### src/rtl/ms_serial_mouse_scheduler.sv
// Microsoft serial-mouse side of a PS/2-to-serial converter: RTS-triggered 'M'
// identification, motion/button accumulation and 3-byte packet scheduling to a UART TX.
module ms_serial_mouse_scheduler #(
    parameter int IDENT_DELAY = 500000,
    parameter int ACC_W       = 12
) (
    input  logic       clk,
    input  logic       rst_n,
    input  logic       rts,
    input  logic       ev_valid,
    input  logic [8:0] ev_dx,
    input  logic [8:0] ev_dy,
    input  logic       ev_left,
    input  logic       ev_right,
    output logic [7:0] tx_data,
    output logic       tx_valid,
    input  logic       tx_ready,
    output logic       active
);

    localparam int CNT_W = (IDENT_DELAY > 1) ? $clog2(IDENT_DELAY) : 1;
    localparam logic signed [ACC_W+1:0] ACC_LIM = (ACC_W+2)'((1 << (ACC_W-1)) - 1);
    localparam logic signed [ACC_W-1:0] PKT_LIM = ACC_W'(127);

    typedef enum logic [2:0] {
        S_OFF, S_WAIT_ID, S_SEND_ID, S_IDLE, S_B1, S_B2, S_B3
    } state_t;

    state_t                   state_q, state_d;
    logic [CNT_W-1:0]         cnt_q, cnt_d;
    logic signed [ACC_W-1:0]  acc_x_q, acc_x_d, acc_y_q, acc_y_d;
    logic [1:0]               btn_q, btn_d, sent_btn_q, sent_btn_d;
    logic signed [7:0]        sx_q, sx_d, sy_q, sy_d;
    logic [7:0]               tx_data_q, tx_data_d;
    logic                     tx_valid_q, tx_valid_d, active_q, active_d;
    logic                     rts_meta_q, rts_s_q, rts_prev_q;

    logic                     hs, pending, take_snap, rts_rise;
    logic signed [7:0]        snap_x, snap_y;
    logic signed [8:0]        ev_x, ev_y;
    logic signed [ACC_W+1:0]  sum_x, sum_y;

    function automatic logic signed [ACC_W-1:0] sat_acc(input logic signed [ACC_W+1:0] v);
        if (v > ACC_LIM)       return ACC_LIM[ACC_W-1:0];
        else if (v < -ACC_LIM) return -ACC_LIM[ACC_W-1:0];
        else                   return v[ACC_W-1:0];
    endfunction

    function automatic logic signed [7:0] clamp8(input logic signed [ACC_W-1:0] v);
        if (v > PKT_LIM)       return 8'sh7F;
        else if (v < -PKT_LIM) return 8'sh81;
        else                   return v[7:0];
    endfunction

    function automatic logic [7:0] byte1(input logic [1:0] b, input logic [7:0] x, input logic [7:0] y);
        return {2'b01, b[1], b[0], y[7:6], x[7:6]};
    endfunction

    // Sync flops reset high so an RTS already asserted at reset release is not an edge.
    always_ff @(posedge clk or negedge rst_n) begin
        if (!rst_n) begin
            rts_meta_q <= 1'b1;
            rts_s_q    <= 1'b1;
            rts_prev_q <= 1'b1;
        end else begin
            rts_meta_q <= rts;
            rts_s_q    <= rts_meta_q;
            rts_prev_q <= rts_s_q;
        end
    end

    // State and datapath registers.
    always_ff @(posedge clk or negedge rst_n) begin
        if (!rst_n) begin
            state_q    <= S_OFF;
            cnt_q      <= '0;
            acc_x_q    <= '0;
            acc_y_q    <= '0;
            btn_q      <= 2'b00;
            sent_btn_q <= 2'b00;
            sx_q       <= 8'sh00;
            sy_q       <= 8'sh00;
            tx_data_q  <= 8'h00;
            tx_valid_q <= 1'b0;
            active_q   <= 1'b0;
        end else begin
            state_q    <= state_d;
            cnt_q      <= cnt_d;
            acc_x_q    <= acc_x_d;
            acc_y_q    <= acc_y_d;
            btn_q      <= btn_d;
            sent_btn_q <= sent_btn_d;
            sx_q       <= sx_d;
            sy_q       <= sy_d;
            tx_data_q  <= tx_data_d;
            tx_valid_q <= tx_valid_d;
            active_q   <= active_d;
        end
    end

    // Next-state, handshake sequencing, snapshot and saturating accumulation.
    always_comb begin
        state_d    = state_q;
        cnt_d      = cnt_q;
        acc_x_d    = acc_x_q;
        acc_y_d    = acc_y_q;
        btn_d      = btn_q;
        sent_btn_d = sent_btn_q;
        sx_d       = sx_q;
        sy_d       = sy_q;
        tx_data_d  = tx_data_q;
        tx_valid_d = tx_valid_q;
        active_d   = active_q;
        take_snap  = 1'b0;
        snap_x     = 8'sh00;
        snap_y     = 8'sh00;
        rts_rise   = rts_s_q & ~rts_prev_q;
        hs         = tx_valid_q & tx_ready;
        pending    = (acc_x_q != '0) || (acc_y_q != '0) || (btn_q != sent_btn_q);
        ev_x       = ev_valid ? $signed(ev_dx) : 9'sd0;
        ev_y       = ev_valid ? $signed(ev_dy) : 9'sd0;

        case (state_q)
            S_OFF: begin
                if (rts_rise) begin
                    state_d = S_WAIT_ID;
                    cnt_d   = CNT_W'(IDENT_DELAY - 1);
                end else begin
                    state_d = S_OFF;
                end
            end
            S_WAIT_ID: begin
                if (cnt_q == '0) begin
                    state_d    = S_SEND_ID;
                    tx_data_d  = 8'h4D;
                    tx_valid_d = 1'b1;
                end else begin
                    cnt_d = cnt_q - CNT_W'(1);
                end
            end
            S_SEND_ID: begin
                if (hs) begin
                    state_d    = S_IDLE;
                    tx_valid_d = 1'b0;
                    active_d   = 1'b1;
                end else begin
                    state_d = S_SEND_ID;
                end
            end
            S_IDLE: begin
                take_snap = pending;
            end
            S_B1: begin
                if (hs) begin
                    state_d   = S_B2;
                    tx_data_d = {2'b00, sx_q[5:0]};
                end else begin
                    state_d = S_B1;
                end
            end
            S_B2: begin
                if (hs) begin
                    state_d   = S_B3;
                    tx_data_d = {2'b00, sy_q[5:0]};
                end else begin
                    state_d = S_B2;
                end
            end
            S_B3: begin
                if (hs) begin
                    take_snap  = pending;
                    state_d    = S_IDLE;
                    tx_valid_d = 1'b0;
                end else begin
                    state_d = S_B3;
                end
            end
            default: begin
                state_d    = S_OFF;
                tx_valid_d = 1'b0;
                active_d   = 1'b0;
            end
        endcase

        if (take_snap) begin
            snap_x     = clamp8(acc_x_q);
            snap_y     = clamp8(acc_y_q);
            sx_d       = snap_x;
            sy_d       = snap_y;
            sent_btn_d = btn_q;
            state_d    = S_B1;
            tx_data_d  = byte1(btn_q, snap_x, snap_y);
            tx_valid_d = 1'b1;
        end else begin
            sent_btn_d = sent_btn_q;
        end

        // Microsoft Y is down-positive, so PS/2 dy is subtracted.
        sum_x = (ACC_W+2)'(acc_x_q) - (ACC_W+2)'(snap_x) + (ACC_W+2)'(ev_x);
        sum_y = (ACC_W+2)'(acc_y_q) - (ACC_W+2)'(snap_y) - (ACC_W+2)'(ev_y);
        if (state_q != S_OFF) begin
            acc_x_d = sat_acc(sum_x);
            acc_y_d = sat_acc(sum_y);
            btn_d   = ev_valid ? {ev_left, ev_right} : btn_q;
        end else begin
            btn_d = btn_q;
        end

        if (!rts_s_q) begin
            state_d    = S_OFF;
            tx_valid_d = 1'b0;
            tx_data_d  = 8'h00;
            active_d   = 1'b0;
            acc_x_d    = '0;
            acc_y_d    = '0;
            btn_d      = 2'b00;
            sent_btn_d = 2'b00;
        end else begin
            active_d = active_d;
        end
    end

    assign tx_data  = tx_data_q;
    assign tx_valid = tx_valid_q;
    assign active   = active_q;

endmodule
### config.mk
export PLATFORM = ihp-sg13g2
export DESIGN_NAME = ms_serial_mouse_scheduler
export DESIGN_NICKNAME = d
export VERILOG_FILES = /design/src/rtl/ms_serial_mouse_scheduler.sv
export SDC_FILE = /design/constraint.sdc
export NUM_CORES = 1
export LEC_CHECK = 0
export BUFFER_PORTS_ARGS = -buffer_cell sg13g2_buf_2
export CELL_PAD_IN_SITES_DETAIL_PLACEMENT = 1
export CELL_PAD_IN_SITES_GLOBAL_PLACEMENT = 2
export CORE_MARGIN = 35
export CORE_UTILIZATION = 40
export CTS_CLUSTER_DIAMETER = 100
export DETAILED_ROUTE_END_ITERATION = 6
export HOLD_SLACK_MARGIN = 0.06
export PLACE_DENSITY_LB_ADDON = 0.1
export SKIP_LAST_GASP = 1
export SLEW_MARGIN = 20
export SYNTH_ARGS = -nofsm -noshare
export SYNTH_HDL_FRONTEND = slang
export SYNTH_SLANG_ARGS = --single-unit
### constraint.sdc
create_clock -name clk -period 3.4 [get_ports clk]
set_clock_uncertainty 0.05 [all_clocks]
set_input_delay 0.17 -clock clk [delete_from_list [all_inputs] [get_ports clk]]
set_output_delay 0.17 -clock clk [all_outputs]
set_load 0.02 [all_outputs]
==> flow_summary.yaml, run 1 <==
global_route:
  grt_max_degree: 17
  overflow: 0
  grt_use_total_pct: 7.001
  grt_pass1_wl_um: 52060
  antenna_found_initial: 0
  grt_pass1_vias: 7988
finish:
  syn2layout_area_growth_pct: 9.141
  multi_input_area_um2: 8134
  fillers: 2344
  antenna_cells: 0
  drive_above_1_share_pct: 7.911
  regArea_um2: 3625
  utilization_pct: 45.25
  nets: 1146
place:
  port_buffers: 33
  pre_cts_ws_ps: 95.18
  gp_congestion: 0.4772
  dp_hpwl_um: 26700
routing:
  wirelength_um: 33050
  drc: 0
  vias_per_cell: 6.758
  drtPass1Iterations: 4
  post_drt_wl_per_cell_um: 29.38
  drt.antenna.violating_nets: 0
  drt_iter0_drc: 385
  vias: 7603
outcome:
  status: "finished with violations"
  violations: "fanout limit"
critical_path:
  critPathLaunchType: "flop"
  end_kind: "flop"
  worstPathRequired_ps: 3520
  rr_startpoint: "acc_y_q[7]"
  worstSetupPathType: "reg2reg"
  worst_ep_arrival_time_ps: 3370
  r2r-end: "acc_y_q[8]"
  rrSetupSlack_ps: 150
  reg2reg_depth: 18
  cp_max_fo: 8
pwr:
  power_density_nw_per_um2: 333.4
  vdd_drop_max_uv: 7189
  power_leakage_nw: 1019
synthesis:
  synth-xor-area-share_pct: 5.720
  synthCells: 1033
  yosysSeqAreaShare_pct: 28.01
  netlist.area_leader.share_pct: 28.01
  synth_simple_gate_area_share_pct: 31.90
  syn_nets: 1058
  synth_comb_area_leader: "simple AND/OR/NAND/NOR gates"
  synth_area_leaders: "dfrbpq_1 (28%), o21ai_1 (8.8%), nand2_1 (6.3%)"
  synth_compound_area_share_pct: 23.64
  yosys_register_bits: 74
  dominantRegCellSynth: "dfrbpq_1"
  syn_area_per_cell_um2: 12.53
  syn_area_um2: 12940
  yosysTopAreaCell: "dfrbpq_1"
  yosys_warnings: 1
  synth_mux_area_share_pct: 1.542
  synth_cell_types: 37
clock_tree:
  ctsLongestPathBuffers: 2
  cts_tree: "built"
  h-tree-depth: 4
  numCtsBuffers: 17
  clk_latency_ps: 300
  clk_pin_slew_ps: 30
  root_buffer: "buf_8"
  cts_sinks: 74
timing:
  whs_ps: 148.8
  worst_slack_ps: 147.8
  tns_ps: 0
  tightestPinTransition_ps: 508.7
  hold_viol: 0
  finalCriticalPeriod_ps: 3252
  drv_fanout: 1
  rsz0062_at_grt: "true"
  fin_crit_sh_pct: 95.65
  relSlewSlack_pct: 79.71
  setup_violations: 0
  fmax_mhz: 307.5
  report.final.slew_viol_count: 0
floorplan:
  die-area_um2: 62440
  io_pins: 35
  die-width_um: 249.9
  start_util_pct: 41.46
  n_tap_cell: 0
  rows: 46
  core_um2: 31210
  die_y_um: 249.9
run:
  drv_cap: 0
hold_path:
  hold-path-endpoint: "rts_s_q"
  hold_class: "reg2reg"
  hold_start: "rts_meta_q"
  hold_depth: 0
-- per-layer routing --
metal   routed length (um)  share of wire (%)  global-route usage, %
Metal2               17030                 52                  16.37
Metal3               15680                 47                  12.04
Metal4                 318               0.96                      0
Metal5                  25              0.076                      0
-- metrics by stage --
stage	area, um2	power (mW)	instances
3_5_place_dp	13200	3.664	1089
2_1_floorplan	12940	3.163	1033
3_3_place_gp	13200	3.661	1089
5_1_grt	14130	5.029	1125
4_1_cts	14050	4.700	1116
6_report	14130	4.709	1125
-- final cells by class --
type	count	share of cell area (%)
clock buffers	17	5.305
clock inverters	6	0.2312
inverters	38	1.464
multi-input cells	815	57.59
flip-flops and latches	74	25.66
tie cells	1	0.05138
repair buffers	174	9.698
-- power breakdown --
group	internal (mW)	switching, mW	total [mW]
Sequential	1.50	0.130	1.63
Clock	0.708	0.307	1.02
Combinational	0.782	1.28	2.06
-- worst max-delay path by stage --
| stage | from | to | slack [ps] | depth (start not counted) |
|---|---|---|---|---|
| finish | acc_y_q[7] | acc_y_q[8] | 150 | 18 |
| global placement | tx_ready | acc_y_q[6] | 140 | 19 |
| detailed placement | tx_ready | acc_y_q[6] | 100 | 19 |
| floorplan | acc_y_q[9] | acc_y_q[10] | 690 | 20 |
| CTS | acc_y_q[7] | acc_y_q[3] | 90 | 17 |
| global route | acc_y_q[7] | acc_y_q[8] | -80 | 18 |
-- synthesized netlist by cell type, drive strengths merged (17+ instances only) --
cell type / count
a21oi: 85
a221oi: 38
and2: 37
dfrbpq: 74
a21o: 17
nor2: 89
o21ai: 125
a22oi: 33
buf: 105
nor3: 52
inv: 38
nand3: 48
nand2: 116
xnor2: 44
nand2b: 21
nor4: 26
-- flip-flops by register name (all words and copies together), names as in the netlist --
signal      flops
acc_x_q        12
acc_y_q        12
active          1
btn_q           2
cnt_q          19
rts_meta_q      1
rts_prev_q      1
rts_s_q         1
sent_btn_q      2
state_q         3
sx_q            6
sy_q            6
tx_data         7
tx_valid        1
-- cell families (layout without fill, tap and decap cells) --
kind of cell,count (synthesis),in the layout
AND/OR/NAND/NOR,455,455
AO/OA/AOI/OAI,298,298
buffers and inverters,143,235
flip-flops,74,74
XOR/XNOR,51,51
multiplexers,11,11
other,1,1
-- worst max-delay path, stage by stage (launching register included) --
cell and delay [ps]:
dfrbpq_1 210, nand4_1 180, a21o_1 170, a221oi_1 270, buf_1 260, a21oi_1 130, o21ai_1 120, o21ai_1 60
a21o_1 180, nor3_1 220, a221oi_1 140, buf_2 130, buf_1 90, and3_1 110, nor3_1 170, a22oi_1 140
a221oi_1 160, and3_2 270, nor4_2 70
-- what timing repair did --
action                     4_1_cts  5_1_grt
hold endpoints to repair         6        0
resized for setup                0        5
hold buffers                     4        0
setup endpoints to repair        0       21
setup buffers                    0        9
-- layout by cell type (no fill, tap or decap), types with 21 or more instances in the layout --
cell	count
nor3_1	49
buf_2	39
and2_1	37
nand3_1	48
nand2_1	112
inv_1	44
a221oi_1	38
nand2b_1	21
buf_1	131
a21oi_1	80
xnor2_1	44
nor2_1	85
a22oi_1	33
o21ai_1	125
dfrbpq_1	74
Note: power is estimated with default switching activity, not from simulation.
==> inputs of run 2 (changes only) <==
Settings changed: CAP_MARGIN set to 20, GPL_TIMING_DRIVEN set to 0.
==> run 2 against run 1 <==
Effect of this change: the run still ends with fanout limit unresolved; critical endpoint is now acc_y_q[10]; clock power is essentially flat; power grew 9.8%; die area unchanged; critical path type unchanged; non-clock buffer count up 144; routed wire length grew 20%; cell count is 13% higher; sequential power is essentially flat; hold slack worse by 6.4 ps; core utilization is 6.2 points higher; combinational power is 23% higher; cell area grew 14%.
==> flow_summary.yaml, run 2 (same netlist as run 1, synthesis figures left out) <==
timing:
  setup_violations: 0
  relSlewSlack_pct: 82.01
  fin_crit_sh_pct: 97.34
  whs_ps: 142.4
  tightestPinTransition_ps: 451.0
  tns_ps: 0
  hold_viol: 0
  drv_fanout: 1
  finalCriticalPeriod_ps: 3309
  report.final.slew_viol_count: 0
  rsz0062_at_grt: "true"
  fmax_mhz: 302.2
global_route:
  grt_pass1_vias: 8532
  grt_use_total_pct: 8.118
  overflow: 0
  grt_max_degree: 17
  antenna_found_initial: 0
  grt_pass1_wl_um: 59440
floorplan:
  io_pins: 35
  die-width_um: 249.9
  rows: 46
  n_tap_cell: 0
  die_y_um: 249.9
  start_util_pct: 41.46
  core_um2: 31210
  die-area_um2: 62440
finish:
  final_cell_mix: "buf_1 (195), o21ai_1 (125), nand2_1 (111)"
  drive_above_1_share_pct: 15.52
  reg_top3: "cnt_q (19), acc_x_q (12), acc_y_q (12)"
  largest_reg_flops: 19
  top_register: "cnt_q"
  syn2layout_area_growth_pct: 24.04
  antenna_cells: 0
  layout_commonest_cell: "buf_1"
  nets: 1290
clock_tree:
  h-tree-depth: 4
  cts_tree: "built"
  ctsLongestPathBuffers: 2
  clk_pin_slew_ps: 30
  cts_sinks: 74
  root_buffer: "buf_8"
  numCtsBuffers: 17
  clk_latency_ps: 310
outcome:
  status: "finished with violations"
  violations: "fanout limit"
run:
  drv_cap: 0
critical_path:
  critPathLaunchType: "flop"
  end_kind: "flop"
  worstSetupPathType: "reg2reg"
  cp_max_fo: 8
  worst_ep_arrival_time_ps: 3410
  worstPathRequired_ps: 3500
hold_path:
  hold_class: "reg2reg"
routing:
  post_drt_wl_per_cell_um: 31.22
  vias_per_cell: 6.589
  wirelength_um: 39620
  drt_iter0_drc: 457
  drc: 0
  vias: 8361
  drtPass1Iterations: 4
  drt.antenna.violating_nets: 0
pwr:
  power_leakage_nw: 914.6
  power_density_nw_per_um2: 322.1
  vdd_drop_max_uv: 6178
place:
  port_buffers: 33
  dp_hpwl_um: 29870
  gp_congestion: 0.4796
run 2: worst max-delay path, cell delays in order, from the launching register on:
cell      delay (ps)
dfrbpq_1         180
buf_8             80
buf_4             90
nor4_2           160
nand3_1          140
buf_2            130
or4_1            240
buf_8            100
buf_16            80
nand2_2           70
nor3_1            60
or4_1            170
a221oi_1         240
nand2_2          110
a221oi_1         170
buf_2            130
nand3_1          140
a21oi_2          100
buf_1             80
o21ai_1           80
and4_1           140
buf_8             90
and2_1            90
buf_8             90
nor4_2           150
run 2: cell type report:
class                           instances  area [um2]
Sequential cell                        74        3632
Inverter                               38       210.5
Multi-Input combinational cell        815        8290
Buffer                                 99        1009
Fill cell                            2293       15160
Clock buffer                           17       749.3
Clock inverter                          6       32.66
Tie cell                                1       7.258
Timing Repair Buffer                  219        2123
run 2: layer usage:
| layer | wire length (um) | GRT usage, % | part of all wire (%) |
|---|---|---|---|
| Metal5 | 15 | 0 | 0.038 |
| Metal4 | 1029 | 0.1310 | 2.6 |
| Metal3 | 17520 | 13.25 | 44 |
| Metal2 | 21060 | 19.74 | 53 |
run 2: path summary, 6_finish.rpt:
path                            slack (ps)  cells past startpoint           to        from
max in group asynchronous             2180                      6   tx_data[0]       rst_n
min in group asynchronous              190                      2      sy_q[4]       rst_n
worst min-delay path                   140                      0      rts_s_q  rts_meta_q
worst max-delay path                    90                     24  acc_y_q[10]  acc_y_q[8]
worst min register to register         140                      0      rts_s_q  rts_meta_q
worst max register to register          90                     24  acc_y_q[10]  acc_y_q[8]
run 2: through the flow:
| step | util (%) | cells | worst slack [ps] | total power, mW | cell area, um2 |
|---|---|---|---|---|---|
| floorplan | - | 1033 | 694.6 | 3.163 | 12940 |
| global placement | 42.42 | 1066 | -203.4 | 3.676 | 13240 |
| detailed placement | 44.33 | 1148 | -947.9 | 3.791 | 13840 |
| CTS | 48.61 | 1219 | -3.822 | 4.969 | 15170 |
| global route | 51.43 | 1269 | -123.1 | 5.474 | 16050 |
| finish | 51.43 | 1269 | 90.54 | 5.170 | 16050 |
run 2: power breakdown:
part | total [mW] | internal (mW) | switching [mW]
registers | 1.60 | 1.50 | 0.100
clock network | 1.02 | 0.709 | 0.314
logic | 2.54 | 1.04 | 1.50
total | 5.17 | 3.25 | 1.92
run 2: timing repair:
action                                 in CTS  in global routing
gates cloned                                0                  0
endpoints found under the hold margin       3                  0
setup buffers                              45                 58
gates resized for setup                    45                 77
hold buffers                                3                  0
setup endpoints to repair                  24                 25
pin swaps                                  29                 62
